## config.mk

```make
export PLATFORM = asap7
export DESIGN_NAME = xor_checksum_ctrl
export DESIGN_NICKNAME = d
export VERILOG_FILES = /design/src/rtl/xor_checksum_ctrl_pkg.sv /design/src/rtl/xor_checksum_ctrl_xor.sv /design/src/rtl/xor_checksum_ctrl.sv
export SDC_FILE = /design/constraint.sdc
export NUM_CORES = 1
export LEC_CHECK = 0
export ABC_AREA = 1
export BUFFER_PORTS_ARGS = -buffer_cell BUFx2_ASAP7_75t_R
export CORE_UTILIZATION = 55
export CORNER = WC
export CTS_CLUSTER_SIZE = 14
export DETAILED_ROUTE_END_ITERATION = 10
export PLACE_DENSITY = 0.8
export SETUP_SLACK_MARGIN = 20.0
export SYNTH_ARGS = -nofsm -noshare
export SYNTH_HDL_FRONTEND = slang
export SYNTH_SLANG_ARGS = --single-unit
```

## constraint.sdc

```tcl
# times in ps, capacitances in fF
create_clock -name clk -period 1090 [get_ports clk]
set_input_delay 54.5 -clock clk [delete_from_list [all_inputs] [get_ports clk]]
set_output_delay 54.5 -clock clk [all_outputs]
set_load 1 [all_outputs]
```

## src/rtl/xor_checksum_ctrl_pkg.sv

```systemverilog
// xor_checksum_ctrl shared types
// FSM encodings and datapath width
package xor_checksum_ctrl_pkg;

  localparam int DATA_W = 32;

  typedef enum logic [1:0] {
    S_IDLE = 2'd0,
    S_REQ  = 2'd1,
    S_WAIT = 2'd2,
    S_DONE = 2'd3
  } state_e;

endpackage

```

## src/rtl/xor_checksum_ctrl_xor.sv

```systemverilog
// 32-bit bitwise XOR gate array
// shared datapath block, purely combinational
module _32_bit_xor
  import xor_checksum_ctrl_pkg::*;
(
  input  logic [DATA_W-1:0] a,
  input  logic [DATA_W-1:0] b,
  output logic [DATA_W-1:0] y
);

  assign y = a ^ b;

endmodule

```

## src/rtl/xor_checksum_ctrl.sv

```systemverilog
// xor_checksum_ctrl: folds a memory block into one
// XOR checksum over a req/gnt/rvalid read port
module xor_checksum_ctrl
  import xor_checksum_ctrl_pkg::*;
#(
  parameter int ADDR_W = 8
) (
  input  logic              clk,
  input  logic              rst_n,
  input  logic              start,
  input  logic              abort,
  input  logic [ADDR_W-1:0] base_addr,
  input  logic [ADDR_W-1:0] len,
  input  logic [DATA_W-1:0] seed,
  output logic              mem_req,
  output logic [ADDR_W-1:0] mem_addr,
  input  logic              mem_gnt,
  input  logic              mem_rvalid,
  input  logic [DATA_W-1:0] mem_rdata,
  output logic              busy,
  output logic              done,
  output logic [DATA_W-1:0] checksum
);

  state_e            state;
  logic [DATA_W-1:0] acc;
  logic [DATA_W-1:0] acc_nxt;
  logic [ADDR_W-1:0] cnt;
  logic [ADDR_W-1:0] addr;
  logic [ADDR_W-1:0] addr_inc;

  assign addr_inc = addr + ADDR_W'(1);

  _32_bit_xor acc_xor (
    .a (acc),
    .b (mem_rdata),
    .y (acc_nxt)
  );

  // sequencer: state, counters and registered outputs
  always_ff @(posedge clk or negedge rst_n) begin
    if (!rst_n) begin
      state    <= S_IDLE;
      acc      <= '0;
      cnt      <= '0;
      addr     <= '0;
      mem_req  <= 1'b0;
      mem_addr <= '0;
      busy     <= 1'b0;
      done     <= 1'b0;
      checksum <= '0;
    end else begin
      done <= 1'b0;
      unique case (state)
        S_IDLE: begin
          if (start) begin
            acc  <= seed;
            addr <= base_addr;
            cnt  <= len;
            busy <= 1'b1;
            if (len == '0) begin
              state    <= S_DONE;
              checksum <= seed;
              done     <= 1'b1;
            end else begin
              state    <= S_REQ;
              mem_req  <= 1'b1;
              mem_addr <= base_addr;
            end
          end
        end
        S_REQ: begin
          if (abort) begin
            state   <= S_IDLE;
            mem_req <= 1'b0;
            busy    <= 1'b0;
          end else if (mem_gnt) begin
            state   <= S_WAIT;
            mem_req <= 1'b0;
          end
        end
        S_WAIT: begin
          if (abort) begin
            state <= S_IDLE;
            busy  <= 1'b0;
          end else if (mem_rvalid) begin
            acc  <= acc_nxt;
            cnt  <= cnt - ADDR_W'(1);
            addr <= addr_inc;
            if (cnt == ADDR_W'(1)) begin
              state    <= S_DONE;
              checksum <= acc_nxt;
              done     <= 1'b1;
            end else begin
              state    <= S_REQ;
              mem_req  <= 1'b1;
              mem_addr <= addr_inc;
            end
          end
        end
        S_DONE: begin
          state <= S_IDLE;
          busy  <= 1'b0;
        end
      endcase
    end
  end

endmodule
```

### Word level (Yosys, flattened, before mapping)

Cells that the tools add are included.

| word-level totals | value |
|---|---|
| flip-flop bits (word level) | 93 |
| input bits | 86 |
| output and inout port bits | 43 |
| word-level logic and storage cells | 86 |

| operators by class | value |
|---|---|
| add/sub/neg operators | 2 |
| equality and inequality tests | 14 |
| multiplexer cells | 49 |
| bitwise logic cells | 1 |
| reduce and logical (&&, ||, !) cells | 11 |

Operators by type and width:

| operator | count |
|---|---|
| 32-bit two-way mux | 8 |
| 32-bit case mux with 2 select lines | 2 |
| 8-bit two-way mux | 11 |
| 8-bit case mux with 2 select lines | 3 |
| 32-bit XOR | 1 |
| 1-bit two-way mux | 14 |
| 2-bit two-way mux | 7 |
| 2-bit != test (second input constant) | 7 |
| 6-bit AND reduction | 2 |
| 8-bit by 1-bit adder with 8-bit output (second input constant) | 1 |
| 8-bit by 1-bit equality test with 1-bit output (second input constant) | 1 |
| 8-bit logical NOT | 1 |
| 2-bit case mux with 4 select lines | 1 |
| 8-bit by 1-bit subtractor with 8-bit output (second input constant) | 1 |
| 7-bit AND reduction | 1 |
| 3-bit != test (second input constant) | 2 |
| 1-bit case mux with 3 select lines | 2 |
| 2-bit equality test (second input constant) | 2 |
| 4-bit AND reduction | 1 |
| 3-bit AND reduction | 1 |
| 3-bit nonzero test | 1 |
| 2-bit by 1-bit equality test with 1-bit output (second input constant) | 1 |
| 2-bit logical NOT | 1 |
| 2-bit by 1-bit != test with 1-bit output (second input constant) | 1 |
| 4 further kinds | 4 |

### Depth between registers and ports, before layout

Gate-level depths: netlist of the first run.

| logic depth | value |
|---|---|
| depth after elaboration | 5 |
| gate-level depth with buffers | 10 |
| depth with buffers taken out | 9 |

### Cells and area by module

A second synthesis of the first run with hierarchy kept.

| unflattened totals | value |
|---|---|
| cells, all modules | 602 |
| area total of the unflattened synthesis | 83.223 µm² |

By module, submodules not included:

| module | instances | cells an instance | area an instance (µm²) | seq. area each (µm²) |
|---|---|---|---|---|
| xor_checksum_ctrl | 1 | 570 | 77.624 | 35.254 |
| _32_bit_xor | 1 | 32 | 5.599 | 0.000 |

### Worst setup path before layout of the first run

Ideal clock, no wire load.

| timing path | value |
|---|---|
| path kind | register to register |
| start | reg state[1] |
| end | reg cnt[2] |
| setup time | 36.3 ps |
| data arrival time | 393.4 ps |
| data required time | 1053.7 ps |
| slack | 660.3 ps |
| stages on the path, launching flop included | 10 |
| buffers on the path | 2 |
| clock period less this slack | 429.7 ps |
| path through | DFFASRHQNx1 INVx2 NAND2x2 NOR2x2 NOR2x2 NOR2x2 BUFx6f BUFx3 OAI21x1 NAND2x1 |

| between the ends | value |
|---|---|
| longest elaborated chain between the ends | 3 |
| elaborated cells between the ends (all ways) | 8 |
| those cells by class | eq/ne: 4; mux: 1; reduce/logical: 3 |

RTL lines:

| element | RTL line | RTL |
|---|---|---|
| start: declaration | xor_checksum_ctrl.sv:25 | `state_e state;` |
| start signal: assignment | xor_checksum_ctrl.sv:43 | `state <= S_IDLE;` |
| start signal: assignment | xor_checksum_ctrl.sv:62 | `state <= S_DONE;` |
| start signal: assignment | xor_checksum_ctrl.sv:66 | `state <= S_REQ;` |
| 2-bit equality test or 2-bit logical NOT (tied branches) | xor_checksum_ctrl.sv:54 | `unique case (state)` |
| 2-bit != test (no source line) or 2-bit nonzero test (tied branches) | - |  |
| 4-bit AND reduction (no source line) | - |  |
| end signal: assignment | xor_checksum_ctrl.sv:59 | `cnt <= len;` |
| end signal: assignment | xor_checksum_ctrl.sv:88 | `cnt <= cnt - ADDR_W'(1);` |
| end: declaration | xor_checksum_ctrl.sv:28 | `logic [ADDR_W-1:0] cnt;` |

Several ways; a longest one is shown, not always the timed one.
A chain may end at the register's enable or synchronous reset.

### Worst setup path in the final report of the first run

| timing path | value |
|---|---|
| start | reg state[0] |
| end | reg mem_addr[1] |

| between the ends | value |
|---|---|
| longest elaborated chain between the ends | 3 |
| elaborated cells between the ends (all ways) | 10 |
| those cells by class | eq/ne: 6; mux: 1; reduce/logical: 3 |

RTL lines:

| element | RTL line | RTL |
|---|---|---|
| 2-bit equality test or 2-bit logical NOT (tied branches) | xor_checksum_ctrl.sv:54 |  |
| 2-bit != test (no source line) or 2-bit nonzero test (tied branches) | - |  |
| 6-bit AND reduction (no source line) | - |  |
| end signal: assignment | xor_checksum_ctrl.sv:68 | `mem_addr <= base_addr;` |
| end signal: assignment | xor_checksum_ctrl.sv:97 | `mem_addr <= addr_inc;` |
| end: declaration | xor_checksum_ctrl.sv:16 | `output logic [ADDR_W-1:0] mem_addr,` |

Several ways; a longest one is shown, not always the timed one.

==> impl_metrics.json, run 1 <==
{
  "status": "finished, final reports clean",
  "grt_max_degree": 70,
  "design_area_um2": 101,
  "skew_ps": 6.57,
  "p_per_area_nw_per_um2": 3470,
  "r2r_cells": 8,
  "netlist_area_um2": 84.6,
  "initialDrtViolationCount": 122,
  "crit_path_start_kind": "register",
  "grt_use_total": 0.104,
  "worstPathRequired_ps": 1153,
  "setup_tns_ps": 0,
  "initial_core_util": 0.563,
  "ys_types": 28,
  "pre_cts_ws_ps": 374,
  "insertion_delay_ps": 96,
  "layout_common_cells": "142 x BUFx2, 93 x DFFASRHQNx1, 93 x TIEHIx1",
  "finalWirelength_mm": 1.74,
  "whs_path_depth": 4,
  "yosysTopAreaCell": "DFFASRHQNx1",
  "fmax_mhz": 1370,
  "cts_num_sinks": 93,
  "tightest_slew_ps": 279,
  "setup_violations": 0,
  "ir_worst_vdd_mv": 1.17,
  "synth_top_cell_area_share": 0.417,
  "io_pins": 129,
  "timing.final.crit_share": 0.668,
  "postCtsSetupRepairBufs": 0,
  "htree_levels": 3,
  "fillers": 784,
  "antenna_left": 0,
  "cts_resized": 0,
  "hpwl_mm": 1.27,
  "core_area_um2": 150,
  "root_buffer": "BUFx4",
  "via_per_inst": 6.61,
  "die_area_um2": 207,
  "avgRoutedWirePerCell_um": 1.91,
  "relSlewSlack": 0.128,
  "end_kind": "register",
  "dr.pass1.iters": 4,
  "cellLeakagePower_nw": 939,
  "path_class": "reg -> reg",
  "n_antenna_cell": 0,
  "grt_pass1_vias": 5885,
  "port_buffers": 128,
  "row_count": 45,
  "ys_seq_area_frac": 0.417,
  "fin_crit_ps": 728,
  "setup_ws_ps": 362,
  "die_h_um": 14.4,
  "yosysWarnings": 1,
  "clk_path_buf_depth": 2,
  "cp.arrival_ps": 792,
  "maxSlewViolCount": 0,
  "drc": 0,
  "ys_top_cells_by_area": "DFFASRHQNx1 42%, AO21x1 8.6%, NAND3x1 7.4%",
  "final_nets": 901,
  "hold_viol": 0,
  "tritoncts": "built",
  "synth_cells": 600,
  "postSynthAreaPerCell_um2": 0.141,
  "gp_congestion": 0.559,
  "cp_max_fo": 27,
  "drv_cap": 0,
  "place_area_um2": 98.8,
  "clkTransAtPathRegs_ps": 40,
  "cts_hold_buf": 6,
  "final_common_cell": "BUFx2",
  "hold_path.class": "in -> reg",
  "grt-ovfl-total": 0,
  "syn_to_final_growth_pct": 19.5,
  "die_w_um": 14.4,
  "cts_made_buffers": 9,
  "rsz0062_at_grt": "false",
  "synth-seq-cells": 93,
  "grt_pass1_wl_mm": 2.80,
  "rrSetupSlack_ps": 362,
  "num_vias": 6018,
  "drive_gt1_frac": 0.311
}
cell usage after synthesis:
| cell type | number |
|---|---|
| INVx4 | 1 |
| INVx2 | 1 |
| OA22x2 | 1 |
| INVx1 | 67 |
| XNOR2x2 | 32 |
| DFFASRHQNx1 | 93 |
| NOR3x1 | 3 |
| OAI21x1 | 49 |
| BUFx3 | 7 |
| NOR2x2 | 4 |
| NAND2x1 | 51 |
| OA21x2 | 6 |
| AND2x2 | 42 |
| AO21x1 | 83 |
| BUFx2 | 23 |
| AND3x1 | 10 |
| NAND3x1 | 39 |
| OR3x1 | 4 |
| BUFx6f | 2 |
| NAND2x2 | 4 |
| AND4x1 | 3 |
| AOI22x1 | 1 |
| OAI22x1 | 1 |
| AOI21x1 | 16 |
| OR4x1 | 1 |
| XOR2x2 | 2 |
| NOR2x1 | 53 |
| TIEHIx1 | 1 |
power by group:
part | switching, mW | total, mW | internal (mW)
clock | 0.0257 | 0.0483 | 0.0226
sequential | 0.0245 | 0.133 | 0.108
combinational | 0.0855 | 0.170 | 0.0834
total | 0.136 | 0.351 | 0.214
flip-flops by register name, indices dropped and copies added (netlist names):
name and flops:
acc 32, checksum 32, addr 8, cnt 8, mem_addr 8, state 2, busy 1, done 1
mem_req 1
metrics by stage:
stage | power [mW] | hold slack (ps) | utilization | std cells
floorplan | 0.278 | 26.3 | - | 692
global placement | 0.300 | 82.9 | 0.658 | 887
detailed placement | 0.303 | 83.2 | 0.658 | 887
CTS | 0.352 | 0.482 | 0.673 | 909
global route | 0.365 | 11.6 | 0.673 | 910
finish | 0.351 | 15.9 | 0.673 | 910
layout make-up:
class	count	area, µm²	share of cell area
clock buffer	14	1.68	0.0166
timing repair buffer	144	10.6	0.105
clock inverter	2	0.146	0.00144
sequential	93	35.3	0.349
inverter	69	3.11	0.0307
tie	93	4.07	0.0402
multi-input combinational	405	43.7	0.432
tap	90	2.62	0.0260
logic make-up after synthesis:
group / after synthesis / synth area share
other cells: 1 / 0.000517
simple gates: 214 / 0.264
flops: 93 / 0.417
buf+inv: 101 / 0.0669
xor+xnor: 34 / 0.0644
compound gates: 157 / 0.188
per-layer routing:
metal | track usage | vias to the layer above | wire length [µm]
M6 | 0 | 0 | 0
M2 | 0.226 | 3278 | 599
M3 | 0.217 | 391 | 888
M1 | - | 2262 | -
M5 | 0.0397 | 0 | 77
M7 | 0 | - | 0
M4 | 0.0231 | 87 | 171
critical path, cell delays in order, from the launching register on:
cell,delay (ps)
DFFASRHQNx1,140
NAND2x2,102
BUFx2,122
INVx2,112
BUFx2,104
OAI21x1,23
OA21x2,43
NAND2x2,16
OAI21x1,15
final timing paths:
check | start | to
max | state[0] | mem_addr[1]
min | abort | state[1]
max reg2reg | state[0] | mem_addr[1]
min reg2reg | mem_addr[0] | mem_addr[0]
max in group asynchronous | rst_n | acc[3]
min in group asynchronous | rst_n | checksum[13]
Power figures use the tool's default switching activity.
==> inputs of run 2 (changes only) <==
Clock period 1090 ps to 700 ps, I/O delays scaled along.
==> impl_metrics.json, run 2 (synthesis gave the netlist of run 1 again) <==
{
  "status": "finished, final reports clean",
  "tritoncts": "built",
  "timing.final.crit_share": 0.881,
  "via_per_inst": 6.61,
  "worstPathRequired_ps": 766,
  "fin_hold_ws_ps": 1.23,
  "die_area_um2": 207,
  "m2_length_um": 626,
  "p_seq_frac": 0.378,
  "crit_path_start_kind": "register",
  "grt_max_degree": 64,
  "grt_pass1_wl_mm": 2.82,
  "io_pins": 129,
  "clk_path_buf_depth": 2,
  "fmax_mhz": 1620,
  "hpwl_mm": 1.26,
  "path_class": "reg -> reg",
  "insertion_delay_ps": 96,
  "grt-ovfl-total": 0,
  "final_common_cell": "BUFx2",
  "hold_viol": 0,
  "fin_crit_ps": 617,
  "cts_made_buffers": 9,
  "cts_hold_buf": 17,
  "setup_violations": 0,
  "cts_resized": 0,
  "core_area_um2": 150,
  "grt_use_total": 0.104,
  "maxSlewViolCount": 0,
  "syn_to_final_growth_pct": 20.8,
  "reg_top3": "acc x32, checksum x32",
  "relSlewSlack": 0.135,
  "cp.arrival_ps": 683,
  "setup_ws_ps": 83.1,
  "cts_num_sinks": 93,
  "switching_share": 0.386,
  "clock_power_share": 0.140,
  "end_kind": "register",
  "root_buffer": "BUFx4",
  "ir_worst_vdd_mv": 1.90,
  "grt_pass1_vias": 5970,
  "rsz0062_at_grt": "false",
  "tightest_slew_ps": 277,
  "num_vias": 6096,
  "m4WireLength_um": 173,
  "clkTransAtPathRegs_ps": 42,
  "cp_max_fo": 38,
  "avgRoutedWirePerCell_um": 1.87,
  "dr_wl_m3_um": 844,
  "drv_cap": 0,
  "die_w_um": 14.4,
  "skew_ps": 7.73,
  "die_h_um": 14.4,
  "htree_levels": 3,
  "cellLeakagePower_nw": 957,
  "intPower_mw": 0.336,
  "initial_core_util": 0.563,
  "pre_cts_ws_ps": 98.0,
  "gp_congestion": 0.545,
  "row_count": 45,
  "p_per_area_nw_per_um2": 5370,
  "n_antenna_cell": 0,
  "fin_util": 0.680,
  "finalPower_mw": 0.549,
  "initialDrtViolationCount": 158,
  "combinationalPowerShare": 0.482,
  "dr.pass1.iters": 3,
  "p_sw_mw": 0.212,
  "final_nets": 914,
  "port_buffers": 128,
  "postCtsSetupRepairBufs": 0,
  "finalWirelength_mm": 1.72,
  "layout_common_cells": "148 x BUFx2, 93 x DFFASRHQNx1, 93 x TIEHIx1",
  "drc": 0,
  "hold_path.class": "in -> async",
  "drive_gt1_frac": 0.321,
  "antenna_left": 0,
  "setup_tns_ps": 0
}
run 2: cell count changes in the layout (fill, tap and decap cells not counted):
cell,change
BUFx3,+5
BUFx2,+6
BUFx8,+1
run 2: final timing paths:
check                            start           end  slack [ps]  cells after the start
max                           state[0]        cnt[3]          83                      6
min                              rst_n  checksum[15]           1                      2
max reg2reg                   state[0]        cnt[3]          83                      6
min reg2reg                mem_addr[3]   mem_addr[3]          84                      1
max in group asynchronous        rst_n       acc[19]         493                      3
min in group clk                 start          busy           7                      3
run 2: area by class of cell:
class | instances | area [µm²]
Tie cell | 93 | 4.07
Tap cell | 90 | 2.62
Inverter | 69 | 3.11
Multi-Input combinational cell | 405 | 43.7
Sequential cell | 93 | 35.3
Fill cell | 769 | 48.1
Timing Repair Buffer | 157 | 11.6
Clock inverter | 2 | 0.146
Clock buffer | 13 | 1.71
run 2: layer usage:
metal	GRT usage	up-vias	share of wire
M3	0.204	378	0.49
M4	0.0250	87	0.10
M7	0	-	0
M6	0	0	0
M1	-	2287	-
M2	0.241	3344	0.36
M5	0.0383	0	0.045
run 2: per-stage QoR:
stage | cells | cell area [µm²]
floorplan | 692 | 88.6
global placement | 888 | 98.9
detailed placement | 888 | 98.9
CTS | 920 | 102
global route | 922 | 102
finish | 922 | 102
run 2: worst max-delay path, cell delays in order, from the launching register on:
cell	delay (ps)
DFFASRHQNx1	139
NAND2x2	88
NOR2x1	70
NOR2x2	88
BUFx5	108
OA21x2	54
OA22x2	34
run 2: power groups by stage:
stage	logic (mW)	registers, mW	clock network (mW)
2_1_floorplan	0.228	0.205	0
4_1_cts	0.264	0.207	0.0772
5_1_grt	0.278	0.210	0.0817
3_5_place_dp	0.261	0.210	0
6_report	0.265	0.207	0.0771
3_3_place_gp	0.257	0.209	0
==> inputs of run 3 (changes only) <==
Settings changed: CORE_MARGIN set to 2.
==> impl_metrics.json, run 3 (synthesis gave the netlist of run 1 again) <==
{
  "via_per_inst": 6.54,
  "drc": 0,
  "grt_use_total": 0.0836,
  "cp_max_fo": 27,
  "num_vias": 6038,
  "fmax_mhz": 1590,
  "final_nets": 914,
  "maxSlewViolCount": 0,
  "reg_top3": "acc x32, checksum x32",
  "hold_path.class": "in -> reg",
  "gp_congestion": 0.570,
  "io_pins": 129,
  "end_kind": "register",
  "grt_pass1_wl_mm": 2.91,
  "grt_pass1_vias": 5716,
  "dr.pass1.iters": 4,
  "antenna_left": 0,
  "syn_to_final_growth_pct": 20.6,
  "final_common_cell": "BUFx2",
  "crit_family": "simple AND/OR/NAND/NOR gates",
  "core_area_um2": 150,
  "cellLeakagePower_nw": 953,
  "die_h_um": 16.4,
  "crit_path_start_kind": "register",
  "relSlewSlack": 0.196,
  "die_area_um2": 269,
  "worstPathRequired_ps": 762,
  "crit_chain": "NAND2x2 -> NOR2x1 -> NOR2x2 -> BUFx2 -> NOR2x1 -> AOI21x1",
  "setup_tns_ps": 0,
  "p_per_area_nw_per_um2": 5330,
  "path_buf_inv": 1,
  "cts_num_sinks": 93,
  "clk_path_buf_depth": 2,
  "status": "finished, final reports clean",
  "hpwl_mm": 1.38,
  "rsz0062_at_grt": "false",
  "cts_resized": 0,
  "tightest_slew_ps": 257,
  "die_w_um": 16.4,
  "cpPeakStageDelay_ps": 138,
  "insertion_delay_ps": 95,
  "ir_worst_vdd_mv": 1.91,
  "port_buffers": 128,
  "grt_max_degree": 67,
  "crit_slowest_cell": "DFFASRHQNx1",
  "root_buffer": "BUFx4",
  "cts_made_buffers": 9,
  "grt-ovfl-total": 0,
  "drive_gt1_frac": 0.322,
  "finalWirelength_mm": 1.84,
  "crit_top_cell": "NOR2x1",
  "path_class": "reg -> reg",
  "avgRoutedWirePerCell_um": 2.00,
  "initial_core_util": 0.566,
  "drv_cap": 0,
  "fin_crit_ps": 628,
  "clkTransAtPathRegs_ps": 37,
  "tritoncts": "built",
  "htree_levels": 3,
  "cp.arrival_ps": 690,
  "row_count": 45,
  "rrSetupSlack_ps": 72,
  "fillers": 807,
  "initialDrtViolationCount": 131,
  "fin_util": 0.682,
  "skew_ps": 6.57,
  "timing.final.crit_share": 0.897,
  "setup_violations": 0,
  "hold_viol": 0,
  "layout_common_cells": "154 x BUFx2, 93 x DFFASRHQNx1, 93 x TIEHIx1",
  "n_antenna_cell": 0
}
[run 3: cell types whose count changed in the layout (fill, tap and decap cells not counted), sizes merged]
cell	before	now
BUF	170	173
INV	71	69
[run 3: stage by stage]
stage	area [µm²]	total power [mW]	hold slack, ps	setup WS [ps]	instances
6_report	102	0.544	6.65	71.9	923
4_1_cts	102	0.545	1.27	75.3	920
3_5_place_dp	99.0	0.473	75.5	79.8	888
5_1_grt	102	0.565	0.121	43.2	923
3_3_place_gp	99.0	0.468	75.4	93.5	888
2_1_floorplan	88.6	0.433	6.75	270	692
[run 3: area by class of cell]
| cell class | count | area [µm²] | area share |
|---|---|---|---|
| clock buffer | 16 | 1.69 | 0.0166 |
| inverter | 69 | 3.11 | 0.0304 |
| multi-input combinational | 405 | 43.7 | 0.428 |
| sequential | 93 | 35.3 | 0.346 |
| tap | 90 | 2.62 | 0.0257 |
| tie | 93 | 4.07 | 0.0399 |
| timing repair buffer | 157 | 11.6 | 0.114 |
[run 3: power by group]
group	internal (mW)	switching, mW
Clock	0.0328	0.0385
Sequential	0.169	0.0387
Combinational	0.131	0.133
Total	0.333	0.210
[run 3: repair_timing]
action | 4_1_cts | 5_1_grt
hold buffers | 16 | 3
setup buffers | 0 | 0
hold endpoints to repair | 78 | 3
[run 3: worst reg2reg max path: stages (launching register included)]
cell and delay, ps:
DFFASRHQNx1 138, NAND2x2 89, NOR2x1 71, NOR2x2 84, BUFx2 132, NOR2x1 57, AOI21x1 25
[run 3: worst paths after layout]
| kind | from | end | cells past startpoint |
|---|---|---|---|
| worst max-delay path | state[0] | addr[4] | 6 |
| worst min-delay path | base_addr[0] | addr[0] | 3 |
| worst max register to register | state[0] | addr[4] | 6 |
| worst min register to register | mem_addr[1] | mem_addr[1] | 1 |
| max in group asynchronous | rst_n | acc[16] | 3 |
| min in group asynchronous | rst_n | checksum[14] | 2 |
[run 3: layer usage]
layer / vias up / global-route usage / wire, µm
M3: 374 / 0.167 / 890
M2: 3291 / 0.181 / 641
M6: 0 / 0 / 0
M1: 2288 / - / -
M4: 85 / 0.0245 / 203
M5: 0 / 0.0361 / 109
M7: - / 0 / 0
